$ cat src/rtl/counter_sequencer.sv
// Button-driven load/run/pause/done sequencer for a parameterized up-counter.
// Optional per-button debounce filter enabled by defining CTRL_DEBOUNCE_EN.
module counter_sequencer #(
    parameter int unsigned N         = 6,
    parameter int unsigned TICK_DIV  = 50_000_000,
    parameter int unsigned DB_CYCLES = 1_000_000
) (
    input  logic         clk,
    input  logic         reset_n,
    input  logic         btn_start,
    input  logic         btn_stop,
    input  logic         btn_load,
    input  logic [N-1:0] load_value,
    input  logic [N-1:0] limit,
    input  logic [N-1:0] cnt_count,
    output logic         cnt_reset,
    output logic [N-1:0] cnt_initial_value,
    output logic         cnt_enable,
    output logic [2:0]   state,
    output logic         done
);

    localparam int unsigned PW = $clog2(TICK_DIV);
    localparam logic [PW-1:0] PRE_MAX = PW'(TICK_DIV - 1);

    if (TICK_DIV < 2 || DB_CYCLES < 1) begin : g_param_check
        $error("counter_sequencer: TICK_DIV must be >= 2 and DB_CYCLES >= 1");
    end

    typedef enum logic [2:0] {
        S_IDLE  = 3'd0,
        S_LOAD  = 3'd1,
        S_RUN   = 3'd2,
        S_PAUSE = 3'd3,
        S_DONE  = 3'd4
    } state_e;

    // Button bit order: [0] start, [1] stop, [2] load
    logic [2:0] btn_raw;
    logic [2:0] sync1_q;
    logic [2:0] sync2_q;
    logic [2:0] level;
    logic [2:0] edge_q;
    logic [2:0] strobe;

    assign btn_raw = {btn_load, btn_stop, btn_start};

    always_ff @(posedge clk or negedge reset_n) begin
        if (!reset_n) begin
            sync1_q <= '0;
            sync2_q <= '0;
        end else begin
            sync1_q <= btn_raw;
            sync2_q <= sync1_q;
        end
    end

`ifdef CTRL_DEBOUNCE_EN
    localparam int unsigned DBW = $clog2(DB_CYCLES + 1);
    localparam logic [DBW-1:0] DB_LAST = DBW'(DB_CYCLES - 1);

    logic [2:0]     filt_q;
    logic [DBW-1:0] db_cnt_q [3];

    // Filtered level flips only after DB_CYCLES consecutive disagreeing samples.
    always_ff @(posedge clk or negedge reset_n) begin
        if (!reset_n) begin
            filt_q <= '0;
            for (int unsigned i = 0; i < 3; i++) begin
                db_cnt_q[i] <= '0;
            end
        end else begin
            for (int unsigned i = 0; i < 3; i++) begin
                if (sync2_q[i] != filt_q[i]) begin
                    if (db_cnt_q[i] == DB_LAST) begin
                        filt_q[i]   <= sync2_q[i];
                        db_cnt_q[i] <= '0;
                    end else begin
                        db_cnt_q[i] <= db_cnt_q[i] + 1'b1;
                    end
                end else begin
                    db_cnt_q[i] <= '0;
                end
            end
        end
    end

    assign level = filt_q;
`else
    assign level = sync2_q;
`endif

    always_ff @(posedge clk or negedge reset_n) begin
        if (!reset_n) begin
            edge_q <= '0;
        end else begin
            edge_q <= level;
        end
    end

    assign strobe = level & ~edge_q;

    logic start_stb;
    logic stop_stb;
    logic load_stb;

    assign start_stb = strobe[0];
    assign stop_stb  = strobe[1];
    assign load_stb  = strobe[2];

    state_e        state_q, state_d;
    logic [PW-1:0] pre_q, pre_d;
    logic [N-1:0]  init_q, init_d;
    logic          rst_q, rst_d;
    logic          en_q, en_d;

    always_ff @(posedge clk or negedge reset_n) begin
        if (!reset_n) begin
            state_q <= S_IDLE;
            pre_q   <= '0;
            init_q  <= '0;
            rst_q   <= 1'b0;
            en_q    <= 1'b0;
        end else begin
            state_q <= state_d;
            pre_q   <= pre_d;
            init_q  <= init_d;
            rst_q   <= rst_d;
            en_q    <= en_d;
        end
    end

    // Enable is only issued when staying in RUN, so reset and enable never overlap.
    always_comb begin
        state_d = state_q;
        pre_d   = pre_q;
        init_d  = init_q;
        en_d    = 1'b0;
        rst_d   = 1'b0;

        case (state_q)
            S_IDLE: begin
                if (load_stb) begin
                    init_d  = load_value;
                    state_d = S_LOAD;
                end else if (start_stb) begin
                    pre_d   = '0;
                    state_d = S_RUN;
                end
            end
            S_LOAD: begin
                state_d = S_IDLE;
            end
            S_RUN: begin
                if (cnt_count == limit) begin
                    state_d = S_DONE;
                end else if (load_stb) begin
                    init_d  = load_value;
                    state_d = S_LOAD;
                end else if (stop_stb) begin
                    state_d = S_PAUSE;
                end else if (pre_q == PRE_MAX) begin
                    pre_d = '0;
                    en_d  = 1'b1;
                end else begin
                    pre_d = pre_q + 1'b1;
                end
            end
            S_PAUSE: begin
                if (load_stb) begin
                    init_d  = load_value;
                    state_d = S_LOAD;
                end else if (start_stb) begin
                    state_d = S_RUN;
                end
            end
            S_DONE: begin
                if (load_stb) begin
                    init_d  = load_value;
                    state_d = S_LOAD;
                end
            end
            default: begin
                state_d = S_IDLE;
            end
        endcase

        rst_d = (state_d == S_LOAD);
    end

    assign cnt_reset         = rst_q;
    assign cnt_enable        = en_q;
    assign cnt_initial_value = init_q;
    assign state             = state_q;
    assign done              = (state_q == S_DONE);

endmodule
$ cat config.mk
export PLATFORM = ihp-sg13g2
export DESIGN_NAME = counter_sequencer
export DESIGN_NICKNAME = d
export VERILOG_FILES = /design/src/rtl/counter_sequencer.sv
export SDC_FILE = /design/constraint.sdc
export NUM_CORES = 1
export LEC_CHECK = 0
export BUFFER_PORTS_ARGS = -buffer_cell sg13g2_buf_2
export CAP_MARGIN = 20
export CORE_MARGIN = 24
export CORE_UTILIZATION = 60
export DETAILED_ROUTE_END_ITERATION = 12
export PLACE_DENSITY = 0.86
export SLEW_MARGIN = 20
export SYNTH_ARGS = -nofsm -noshare
export SYNTH_HDL_FRONTEND = slang
export SYNTH_SLANG_ARGS = --single-unit
export TNS_END_PERCENT = 5
$ cat constraint.sdc
create_clock -name clk -period 3.8 [get_ports clk]
set_input_delay 0.19 -clock clk [delete_from_list [all_inputs] [get_ports clk]]
set_output_delay 0.19 -clock clk [all_outputs]
set_load 0.02 [all_outputs]
$ cat ihp-sg13g2_excerpts/config.mk
# Some lines of ihp-sg13g2/config.mk
# A value set with ?= is a default, which the design's own settings replace.
export DONT_USE_CELLS += \
sg13g2_lgcp_1 \
sg13g2_sighold \
sg13g2_slgcp_1 \
sg13g2_dfrbp_2
export MIN_ROUTING_LAYER    ?= Metal2
export MAX_ROUTING_LAYER    ?= Metal5
$ cat ihp-sg13g2_excerpts/tech.lef
# Some lines of ihp-sg13g2/lef/sg13g2_tech.lef
LAYER Metal1
  TYPE ROUTING ;
  DIRECTION HORIZONTAL ;
  PITCH 0.42 ;
  WIDTH 0.16 ;
END Metal1
LAYER Metal2
  TYPE ROUTING ;
  DIRECTION VERTICAL ;
  PITCH 0.48 ;
  WIDTH 0.20 ;
END Metal2
LAYER Metal3
  TYPE ROUTING ;
  DIRECTION HORIZONTAL ;
  PITCH 0.42 ;
  WIDTH 0.20 ;
END Metal3
LAYER Metal4
  TYPE ROUTING ;
  DIRECTION VERTICAL ;
  PITCH 0.48 ;
  WIDTH 0.20 ;
END Metal4
LAYER Metal5
  TYPE ROUTING ;
  DIRECTION HORIZONTAL ;
  PITCH 0.42 ;
  WIDTH 0.20 ;
END Metal5
# Some lines of ihp-sg13g2/lef/sg13g2_stdcell.lef
SITE CoreSite
  CLASS CORE ;
  SIZE 0.48 BY 3.78 ;
END CoreSite
$ cat ihp-sg13g2_excerpts/setRC.tcl
# Some lines of ihp-sg13g2/setRC.tcl
# Resistance in kohm and capacitance in pF, per um of wire. Final timing uses extracted values instead.
set_layer_rc -layer Metal2 -resistance 2.53519E-03 -capacitance 1.69121E-04
set_layer_rc -layer Metal3 -resistance 1.54329E-03 -capacitance 1.82832E-04
set_layer_rc -layer Metal4 -resistance 6.31424E-04 -capacitance 1.66454E-04
set_layer_rc -layer Metal5 -resistance 6.84051E-04 -capacitance 8.57431E-05
set_wire_rc -signal -resistance 2.07259E-03 -capacitance 1.73072E-04
set_wire_rc -clock -resistance 2.48603E-03 -capacitance 1.44812E-04
$ cat ihp-sg13g2_excerpts/cells.lib
/* Excerpt of the cell library that the flow read, with its values unchanged. It holds, for a
   selection of cell families, the type with the most total area after synthesis of the first run.
   It also covers part of the worst setup path after synthesis of the first run. Delay tables are
   given for some arcs of that path, cut to the rows and columns near its slews and loads. Where
   several tables fit an arc's edges, the slowest sets its delay; tables that set no delay on this
   path are left out. Other cells, attributes and tables are omitted. */
/* ihp-sg13g2/lib/sg13g2_stdcell_typ_1p20V_25C.lib */
library (sg13g2_stdcell_typ_1p20V_25C) {
  delay_model : table_lookup;
  capacitive_load_unit (1,pf);
  leakage_power_unit : "1pW";
  time_unit : "1ns";
  voltage_unit : "1V";
  nom_temperature : 25;
  nom_voltage : 1.2;
  operating_conditions (sg13g2_stdcell_typ_1p20V_25C) {
    process : 1;
    temperature : 25;
    voltage : 1.2;
  }
  lu_table_template (TIMING_DELAY_7x7ds1) {
    variable_1 : input_net_transition;
    variable_2 : total_output_net_capacitance;
  }
  cell (sg13g2_buf_4) {
    area : 14.5152;
    pin (X) {
      direction : "output";
      function : "A";
      timing () {
        related_pin : "A";
        timing_sense : positive_unate;
        timing_type : combinational;
        cell_fall (TIMING_DELAY_7x7ds1) {
          index_1 ("0.0186, 0.0966");
          index_2 ("0.001, 0.0936");
          values ( \
            "0.0624446, 0.126646", \
            "0.0998451, 0.165055" \
          );
        }
      }
    }
    pin (A) {
      direction : "input";
      capacitance : 0.00370215;
    }
  }
  cell (sg13g2_dfrbpq_1) {
    area : 48.9888;
    cell_leakage_power : 510.516;
    pin (Q) {
      direction : "output";
      function : "IQ";
      timing () {
        related_pin : "CLK";
        timing_sense : non_unate;
        timing_type : rising_edge;
        cell_rise (TIMING_DELAY_7x7ds1) {
          index_1 ("0.0186, 0.0966");
          index_2 ("0.001, 0.0234, 0.039");
          values ( \
            "0.156312, 0.221556, 0.264872", \
            "0.193883, 0.259702, 0.303134" \
          );
        }
      }
    }
    pin (CLK) {
      direction : "input";
      capacitance : 0.00276968;
    }
    pin (D) {
      direction : "input";
      capacitance : 0.00141962;
    }
    pin (RESET_B) {
      direction : "input";
      capacitance : 0.00508666;
    }
    ff (IQ,IQN) {
      clear : "RESET_B'";
      clocked_on : "CLK";
      next_state : "D";
    }
  }
  cell (sg13g2_nand4_1) {
    area : 10.8864;
    pin (Y) {
      direction : "output";
      function : "!(A*B*C*D)";
      timing () {
        related_pin : "C";
        timing_sense : negative_unate;
        timing_type : combinational;
        cell_fall (TIMING_DELAY_7x7ds1) {
          index_1 ("0.0186, 0.0966, 0.174");
          index_2 ("0.001, 0.0234");
          values ( \
            "0.0791897, 0.257114", \
            "0.10484, 0.287102", \
            "0.122763, 0.31317" \
          );
        }
      }
    }
    pin (A) {
      direction : "input";
      capacitance : 0.00287103;
    }
    pin (B) {
      direction : "input";
      capacitance : 0.00301034;
    }
    pin (C) {
      direction : "input";
      capacitance : 0.00302907;
    }
    pin (D) {
      direction : "input";
      capacitance : 0.00299934;
    }
  }
  cell (sg13g2_nor2_1) {
    area : 7.2576;
    cell_leakage_power : 82.9235;
    pin (Y) {
      direction : "output";
      function : "!(A+B)";
    }
    pin (A) {
      direction : "input";
      capacitance : 0.00304068;
    }
    pin (B) {
      direction : "input";
      capacitance : 0.00291906;
    }
  }
  cell (sg13g2_nor2_2) {
    area : 10.8864;
    pin (Y) {
      direction : "output";
      function : "!(A+B)";
      timing () {
        related_pin : "B";
        timing_sense : negative_unate;
        timing_type : combinational;
        cell_rise (TIMING_DELAY_7x7ds1) {
          index_1 ("0.0186, 0.0966");
          index_2 ("0.001, 0.0234");
          values ( \
            "0.0310609, 0.0993172", \
            "0.0515849, 0.133242" \
          );
        }
      }
    }
    pin (A) {
      direction : "input";
      capacitance : 0.00580332;
    }
    pin (B) {
      direction : "input";
      capacitance : 0.00560432;
    }
  }
  cell (sg13g2_or4_1) {
    area : 14.5152;
    pin (X) {
      direction : "output";
      function : "(A+B+C+D)";
      timing () {
        related_pin : "A";
        timing_sense : positive_unate;
        timing_type : combinational;
        cell_fall (TIMING_DELAY_7x7ds1) {
          index_1 ("0.174, 0.3294, 0.6408");
          index_2 ("0.001, 0.0234");
          values ( \
            "0.231399, 0.318971", \
            "0.259576, 0.349301", \
            "0.297874, 0.392412" \
          );
        }
      }
    }
    pin (A) {
      direction : "input";
      capacitance : 0.00258785;
    }
    pin (B) {
      direction : "input";
      capacitance : 0.00249715;
    }
    pin (C) {
      direction : "input";
      capacitance : 0.00246439;
    }
    pin (D) {
      direction : "input";
      capacitance : 0.00238229;
    }
  }
  cell (sg13g2_xnor2_1) {
    area : 14.5152;
    cell_leakage_power : 194.767;
    pin (Y) {
      direction : "output";
      function : "!(A^B)";
    }
    pin (A) {
      direction : "input";
      capacitance : 0.00562179;
    }
    pin (B) {
      direction : "input";
      capacitance : 0.00508831;
    }
  }
  cell (sg13g2_xor2_1) {
    area : 14.5152;
    pin (X) {
      direction : "output";
      function : "(A^B)";
      timing () {
        related_pin : "B";
        timing_sense : positive_unate;
        timing_type : combinational;
        when : "!A";
        cell_fall (TIMING_DELAY_7x7ds1) {
          index_1 ("0.0186, 0.0966, 0.174, 0.3294");
          index_2 ("0.001, 0.0234");
          values ( \
            "0.0809645, 0.141876", \
            "0.112178, 0.174534", \
            "0.133433, 0.197358", \
            "0.163567, 0.230612" \
          );
        }
      }
    }
    pin (A) {
      direction : "input";
      capacitance : 0.00574527;
    }
    pin (B) {
      direction : "input";
      capacitance : 0.00513561;
    }
  }
}
* Word level (Yosys, flattened, before mapping)
Index checks and enable logic that the tools add are counted.
Cells by class: add/subtract/negate cells 1, reductions and logical operators 7, mux-type cells 22, bitwise logic cells 2, eq/ne operators 11
Operators with widths (count):
- two-way mux 26 bit | 6
- case mux 26 bit (2 select lines) | 1
- adder 26 x 1 -> 26 bit (second input constant) | 1
- equality test 26 bit (second input constant) | 1
- two-way mux 3 bit | 6
- two-way mux 6 bit | 2
- case mux 6 bit (2 select lines) | 1
- != test 2 bit (second input constant) | 5
- case mux 3 bit (3 select lines) | 1
- equality test 3 x 2 -> 1 bit (second input constant) | 2
- equality test 6 bit | 1
- AND reduction 6 bit | 1
- two-way mux 1 bit | 5
- nonzero test 2 bit | 2
- bitwise AND 3 bit | 1
- equality test 3 x 1 -> 1 bit (second input constant) | 1
- equality test 3 bit (second input constant) | 1
- logical NOT 3 bit | 1
- NOT 3 bit | 1
- OR reduction 3 bit | 1
- AND reduction 2 bit | 1
- OR reduction 2 bit | 1
Word-level totals: logic and storage cells 51, flip-flop bits (word level) 46

* Longest topological paths before layout
Gate-level depths: netlist of the first run.
depth in word-level cells 7, gate-level depth with buffers 8

* Worst setup path before layout of the first run
No wires, ideal clock.
path type reg-to-reg, start reg pre_q[2], end reg pre_q[24], slack 2448 ps, data arrival time 1232 ps, library setup time 120 ps, path buffers 1, required time 3680 ps, period minus slack after synthesis 1352 ps, stages on the path, launching flop included 8, path through dfrbpq_1 -> nand4_1 -> or4_1 -> buf_4 -> nor4_2 -> nand4_1 -> xor2_1 -> nor2_2
Between the ends: cells in the longest elaborated chain, start to end 6, elaborated cells between the ends (all ways) 7, those cells by class 1 x add/sub; 1 x eq/ne; 5 x mux
RTL lines:
- from (decl) | line 112 | logic [PW-1:0] pre_q, pre_d;
- from (signal assigned) | line 126 | pre_q <= pre_d;
- adder 26 x 1 -> 26 bit / equality test 26 bit (equally long branches) | line 166, 162
- two-way mux 26 bit * | line 162 | end else if (pre_q == PRE_MAX) begin
- two-way mux 26 bit * | line 160 | end else if (stop_stb) begin
- two-way mux 26 bit * | line 157 | end else if (load_stb) begin
- two-way mux 26 bit * | line 155 | if (cnt_count == limit) begin
- case mux 26 bit (2 select lines) * | line 141 | case (state_q)
Mark *: on every way between the ends. The rest lies on a longest branch, timed or not. The select of a mux whose other input is x is not followed. A chain may end at the register's enable or synchronous reset.

* Worst setup path in the final report of the first run
start reg pre_q[1], end reg pre_q[24]
Same word-level chain as after synthesis.

* Cells and area after synthesis of the first run, for the excerpt's cell types
Cells by type:
- dfrbpq_1 | count 46, total area 2253.5 µm²
- xnor2_1 | count 19, total area 275.8 µm²
- nor2_1 | count 27, total area 196.0 µm²
- nand4_1 | count 7, total area 76.2 µm²
- or4_1 | count 3, total area 43.5 µm²
- xor2_1 | count 2, total area 29.0 µm²
- buf_4 | count 1, total area 14.5 µm²
- nor2_2 | count 1, total area 10.9 µm²
- other types (23) | count 116, total area 1173.9 µm²
- all cells | count 222, total area 4073.3 µm²

* Cell delays on the worst setup path before layout of the first run
No wires, ideal clock.
Launch: path type reg-to-reg, launch clock arrival 0.0000 ns
Arcs:
- dfrbpq_1 | timing arc CLK->Q, edges rise->rise, slew at the input 0.0000 ns, fanout 3, load 0.0106 pF, arc delay 0.1752 ns, output arrival 0.1752 ns
- nand4_1 | timing arc C->Y, edges rise->fall, slew at the input 0.0540 ns, fanout 7, load 0.0197 pF, arc delay 0.2410 ns, output arrival 0.4163 ns
- or4_1 | timing arc A->X, edges fall->fall, slew at the input 0.2465 ns, fanout 1, load 0.0036 pF, arc delay 0.2546 ns, output arrival 0.6709 ns
- buf_4 | timing arc A->X, edges fall->fall, slew at the input 0.0453 ns, fanout 6, load 0.0224 pF, arc delay 0.0902 ns, output arrival 0.7611 ns
- nor4_2 | timing arc C->Y, edges fall->rise, slew at the input 0.0328 ns, fanout 3, load 0.0087 pF, arc delay 0.1421 ns, output arrival 0.9032 ns
- nand4_1 | timing arc D->Y, edges rise->fall, slew at the input 0.1400 ns, fanout 1, load 0.0050 pF, arc delay 0.1521 ns, output arrival 1.0553 ns
- xor2_1 | timing arc B->X, edges fall->fall, slew at the input 0.1184 ns, fanout 1, load 0.0055 pF, arc delay 0.1307 ns, output arrival 1.1859 ns
- nor2_2 | timing arc B->Y, edges fall->rise, slew at the input 0.0688 ns, fanout 1, load 0.0014 pF, arc delay 0.0457 ns, output arrival 1.2316 ns
End of the path: data arrival time 1.2316 ns, required time 3.6797 ns, slack 2.4481 ns

==> qor.yml, run 1 <==
run_status:
  status: "completed"
finish:
  instances_no_fill: 269
  stdcell_area_um2: 4530
  area_growth_pct: 11.2
  finalNetCount: 292
  finalCoreUtilization_pct: 69.5
  drive_above_1_share_pct: 18.2
  antenna_cells: 0
setup_path:
  crit_slowest_cell: "or4_1"
  cp-end-kind: "register"
  worstPathArrival_ns: 1.70
  path_cells: "nand4_1, or4_1, nor4_2, nand4_1, xor2_1, nor2_2"
  max_stage_delay_ns: 0.37
  path_class: "reg2reg"
  required_ns: 3.91
  cp_common_cell: "nand4_1"
  cp-start-kind: "register"
  worst-path-max-fanout: 7
detailed_routing:
  wire_per_inst_um: 24.2
  wl_metal4_um: 219
  maxUsedRoutingLayer: "Metal4"
  wl_metal3_um: 2980
  antenna_left: 0
  metal2_length_um: 3290
  drt-total-wl_um: 6500
  drcViolationCount: 0
  firstDrtPassIters: 4
  num_vias: 1693
  vias_per_cell: 6.29
  drtIter0Drc: 67
clock_network:
  clk_latency_ns: 0.22
  htreeDepth: 3
  numCtsBuffers: 9
  cts.reportedPaths.clkPinSlew_ns: 0.04
  holdBufCountCts: 0
  cts_resized: 0
  root_buffer: "buf_4"
  cts_sinks: 46
  cts_tree: "done"
  cts_setup_buffers: 0
  clk_path_buf_depth: 2
pwr:
  p_total_mw: 1.12
  leakage_nw: 147
  power_density_nw_per_um2: 248
  peakVddDrop_mv: 1.89
yosys:
  synth_top_area_share_pct: 55.3
  synthDistinctLibCells: 31
  yosys_warnings: 1
  syn_area_um2: 4070
  syn_area_per_cell_um2: 18.3
  synth_flop_cell: "dfrbpq_1"
  yosys.area.top_type: "dfrbpq_1"
  syn_inst: 222
  syn_nets: 245
  ys_seq_area_share_pct: 55.3
  synth_area_leaders: "dfrbpq_1 (55%), xnor2_1 (6.8%), nor2_1 (4.8%), mux2_1 (3.6%), nor4_1 (3.2%)"
  ys_ff_latch: 46
timing:
  drv_fanout: 0
  relSlewSlack_pct: 81.0
  slew_viol_final: 0
  whs_ns: 0.0510
  post-route-min-period_ns: 1.59
  min_period_over_period_pct: 41.8
  hold_viol: 0
  finalClockSkew_ns: 0.00378
  fmax_mhz: 629
  worstMarginPinSlew_ns: 0.476
  setup_ws_ns: 2.21
  setup-violations-final: 0
  rsz0062_at_grt: "no"
  setup_tns_ns: 0
floorplanning:
  die_w_um: 130
  core_um2: 6520
  start_util_pct: 62.5
  rows: 21
  dieHeight_um: 130
  tapCellCount: 0
  dieArea_um2: 17000
  io_pins: 35
global_routing:
  antenna_found_initial: 0
  grt_overflow_total: 0
  grt_pass1_wl_um: 10800
  grt_max_degree: 9
  grt_pass1_vias: 1808
  grt.total_usage_pct: 5.48
place:
  io_buffers: 34
  dp_hpwl_um: 5150
  place.gp.congestion: 0.530
  dpl_cell_area_um2: 4390
  place_inst: 258
  pre_cts_ws_ns: 2.24
flow_run:
  max_cap_violations: 0
hold_path:
  hp-class: "in2reg"
-- cells by family (layout without fill, tap and decap cells) --
group / after synthesis / in the layout / synth area share, %
buffers and inverters: 18 / 65 / 2.90
multiplexers: 8 / 8 / 3.56
XOR/XNOR: 21 / 21 / 7.48
AND/OR/NAND/NOR: 104 / 104 / 24.5
flip-flops: 46 / 46 / 55.3
AO/OA/AOI/OAI: 25 / 25 / 6.28
-- critical path: cells and delay by family (launching register included) --
| family | cells | cell delay, ns |
|---|---|---|
| flops | 1 | 0.21 |
| simple gates | 5 | 1.13 |
| xor+xnor | 1 | 0.14 |
-- state kept, by name (all words and copies together) (netlist names) --
| signal | flops |
|---|---|
| level | 3 |
| sync1_q | 3 |
| pre_q | 26 |
| cnt_reset | 1 |
| cnt_enable | 1 |
| edge_q | 3 |
| state | 3 |
| cnt_initial_value | 6 |
-- layer usage --
layer   vias up  global-route usage, %
Metal3       39                   9.09
Metal4        0                      0
Metal2      746                   13.3
Metal5        -                      0
Metal1      908                      -
-- synthesized netlist by cell type (all sizes together) (2+ instances only) --
cell	n
inv	11
and4	3
a21oi	5
a21o	6
nand2	9
and2	10
dfrbpq	46
nand4	7
xor2	2
nor2	28
nor3	10
nand3b	2
nand2b	4
or4	3
o21ai	12
mux2	8
nor2b	4
xnor2	19
buf	7
nand3	8
nor4	13
-- worst paths after layout --
kind                                  from                    to  slack (ns)  depth (start not counted)
max in group asynchronous          reset_n             pre_q[14]        3.09                          3
min in group asynchronous          reset_n  cnt_initial_value[5]        0.19                          1
worst max-delay path              pre_q[1]             pre_q[24]        2.21                          6
worst min register to register  sync1_q[1]              level[1]        0.20                          0
worst max register to register    pre_q[1]             pre_q[24]        2.21                          6
worst min-delay path              btn_load            sync1_q[2]        0.05                          1
-- report_power, final --
part	internal [mW]	switching (mW)
Combinational	0.0779	0.105
Sequential	0.731	0.0235
Clock	0.0885	0.0975
Total	0.897	0.226
-- layout by cell type (no fill, tap or decap), types with 5 or more instances in the layout --
master    instances
buf_2            34
nor2_1           27
nand2_1           9
inv_1            13
and2_1           10
nor3_1            8
nand3_1           8
xnor2_1          19
buf_4             9
o21ai_1          12
nor4_1           12
a21oi_1           5
buf_1             9
a21o_1            6
dfrbpq_1         46
mux2_1            8
nand4_1           7
-- layout make-up --
cell class              count  area, µm²
fillers                   304       1980
flip-flops and latches     46       2250
repair buffers             43        374
multi-input cells         158       1700
clock buffers               9        131
clock inverters             2       10.9
inverters                  11       59.9
Power figures use the tool's default switching activity.
==> run 2, diff against run 1 <==
--- a/config.mk
+++ b/config.mk
@@ -8,9 +8,9 @@
 export BUFFER_PORTS_ARGS = -buffer_cell sg13g2_buf_2
 export CAP_MARGIN = 20
 export CORE_MARGIN = 24
-export CORE_UTILIZATION = 60
+export CORE_UTILIZATION = 51
 export DETAILED_ROUTE_END_ITERATION = 12
-export PLACE_DENSITY = 0.86
+export PLACE_DENSITY = 0.77
 export SLEW_MARGIN = 20
 export SYNTH_ARGS = -nofsm -noshare
 export SYNTH_HDL_FRONTEND = slang
==> constraint.sdc (replaced) <==
create_clock -name clk -period 1.4 [get_ports clk]
set_input_delay 0.07 -clock clk [delete_from_list [all_inputs] [get_ports clk]]
set_output_delay 0.07 -clock clk [all_outputs]
set_load 0.02 [all_outputs]
==> qor.yml, run 2 (same netlist as run 1, synthesis figures left out) <==
timing:
  fmax_mhz: 726  # +15%
  drv_fanout: 0  # unchanged
  rsz0062_at_grt: "yes"
  setup-violations-final: 0  # unchanged
  slew_viol_final: 0  # unchanged
  worstMarginPinSlew_ns: 0.309  # -0.168 ns
  finalClockSkew_ns: 0.00502  # +0.00124 ns
  post-route-min-period_ns: 1.38  # -0.213 ns
  min_period_over_period_pct: 98.4  # +57 points
  relSlewSlack_pct: 87.7  # +6.7 points
  setup_ws_ns: 0.0229  # -2.19 ns
  hold_viol: 0  # unchanged
detailed_routing:
  num_vias: 1822  # +7.6%
  drcViolationCount: 0  # unchanged
  drt-total-wl_um: 7280  # +12%
  antenna_left: 0  # unchanged
  firstDrtPassIters: 4  # unchanged
  wire_per_inst_um: 24.4  # +1.2%
  vias_per_cell: 6.11  # -2.9%
  drtIter0Drc: 163  # +140%
setup_path:
  cp-end-kind: "register"
  worstPathArrival_ns: 1.49  # -0.21 ns
  required_ns: 1.51  # -2.40 ns
  cp-start-kind: "register"
  path_class: "reg2reg"
  worst-path-max-fanout: 4  # -3
  crit_slowest_cell: "or4_1"
  max_stage_delay_ns: 0.30  # -0.07 ns
  path_cells: "nand4_1, or4_1, buf_4, or2_2, nor4_1, xnor2_1, nor2_1"
finish:
  finalCoreUtilization_pct: 65.6  # -4.0 points
  antenna_cells: 0  # unchanged
  final_cell_mix: "dfrbpq_1 (45), buf_2 (40), buf_1 (27), nor2_1 (26), xnor2_1 (19)"
  area_growth_pct: 19.5
  drive_above_1_share_pct: 22.5  # +4.3 points
  layout_commonest_cell: "dfrbpq_1"
  largest_register_ffs: 26  # unchanged
  finalNetCount: 321  # +9.9%
  regMostFlops: "pre_q"
global_routing:
  grt_pass1_wl_um: 11300  # +4.6%
  grt.total_usage_pct: 5.21  # -0.27 points
  grt_overflow_total: 0  # unchanged
  grt_max_degree: 9  # unchanged
  antenna_found_initial: 0  # unchanged
  grt_pass1_vias: 1832  # +1.3%
pwr:
  internal-power_mw: 2.48  # +180%
  swShare_pct: 20.8  # +0.65 points
  peakVddDrop_mv: 5.19  # +170%
  clkPwrFrac_pct: 16.4  # -0.2 points
  switchingPower_uw: 650  # +190%
  power_density_nw_per_um2: 642  # +160%
  power_frac_comb_pct: 18.0  # +1.7 points
  leakage_nw: 185  # +26%
  p_seq_share_pct: 65.6  # -1.6 points
place:
  pre_cts_ws_ns: -0.0377  # -2.27 ns
  place.gp.congestion: 0.528  # -0.32%
  io_buffers: 34  # unchanged
  dp_hpwl_um: 5630  # +9.5%
clock_network:
  cts.reportedPaths.clkPinSlew_ns: 0.04  # about the same
  htreeDepth: 3  # unchanged
  root_buffer: "buf_4"
  numCtsBuffers: 9  # unchanged
  clk_path_buf_depth: 2  # unchanged
  clk_latency_ns: 0.23  # about the same
  cts_sinks: 46  # unchanged
  cts_tree: "done"
floorplanning:
  core_um2: 7420  # +14%
  start_util_pct: 54.9  # -7.7 points
  rows: 22  # +4.8%
  die_w_um: 137  # +5.3%
  io_pins: 35  # unchanged
  dieArea_um2: 18900  # +11%
  tapCellCount: 0  # unchanged
  dieHeight_um: 137  # +5.3%
hold_path:
  hp-class: "in2reg"
run_status:
  status: "completed"
flow_run:
  max_cap_violations: 0  # unchanged
run 2: changes by cell type in the layout (fill, tap and decap cells not counted), sizes merged:
cell,previous run,this run
dlygate4sd3,0,3
buf,52,78
run 2: area by class of cell:
type	instances	area [µm²]
multi-input cells	158	1770
clock buffers	9	131
repair buffers	72	637
inverters	11	59.9
fillers	364	2560
flip-flops and latches	46	2260
clock inverters	2	10.9
run 2: final timing paths:
path	startpoint	slack, ns	cells past startpoint	endpoint
max in group asynchronous	reset_n	0.91	3	pre_q[18]
max	pre_q[1]	0.02	7	pre_q[19]
min	load_value[1]	0.03	2	cnt_initial_value[1]
max reg2reg	pre_q[1]	0.02	7	pre_q[19]
min in group asynchronous	reset_n	0.09	1	level[0]
min reg2reg	sync1_q[0]	0.19	0	level[0]
run 2: critical path, delay by kind of cell, from the launching register on:
kind	cells	cell delay [ns]
xor+xnor	1	0.13
buf+inv	1	0.12
flops	1	0.21
simple gates	5	0.80
run 2: stage by stage:
step                      hold slack [ns]  cells  area (µm²)  setup TNS [ns]  total power, mW
after CTS                          0.0199    292        4740         -0.0380             3.12
after floorplan                     0.102    222        4070               0             2.38
final                              0.0300    298        4870               0             3.13
after global routing               0.0127    298        4870          -0.254             3.26
after detailed placement            0.162    278        4540         -0.0466             2.61
after global placement              0.162    278        4540        -0.00364             2.59
run 2: timing repair:
item | 4_1_cts | 5_1_grt
endpoints found under the setup margin | 3 | 20
gates resized for setup | 1 | 15
pin swaps | 0 | 5
endpoints found under the hold margin | 3 | 0
cloned | 0 | 0
setup buffers | 0 | 6
hold buffers | 3 | 0
run 2: power groups by stage:
stage | combinational (mW) | clock, mW | sequential (mW)
3_3_place_gp | 0.531 | 0 | 2.06
6_report | 0.563 | 0.513 | 2.05
5_1_grt | 0.620 | 0.578 | 2.06
2_1_floorplan | 0.256 | 0 | 2.12
3_5_place_dp | 0.537 | 0 | 2.07
4_1_cts | 0.545 | 0.528 | 2.05
run 2: layer usage:
metal	routed length, µm	share of wire [%]	global-route usage, %	vias to the layer above
Metal4	198	2.7	0	0
Metal5	0	0	0	-
Metal3	3280	45	8.34	42
Metal2	3800	52	13.0	815
Metal1	-	-	-	965
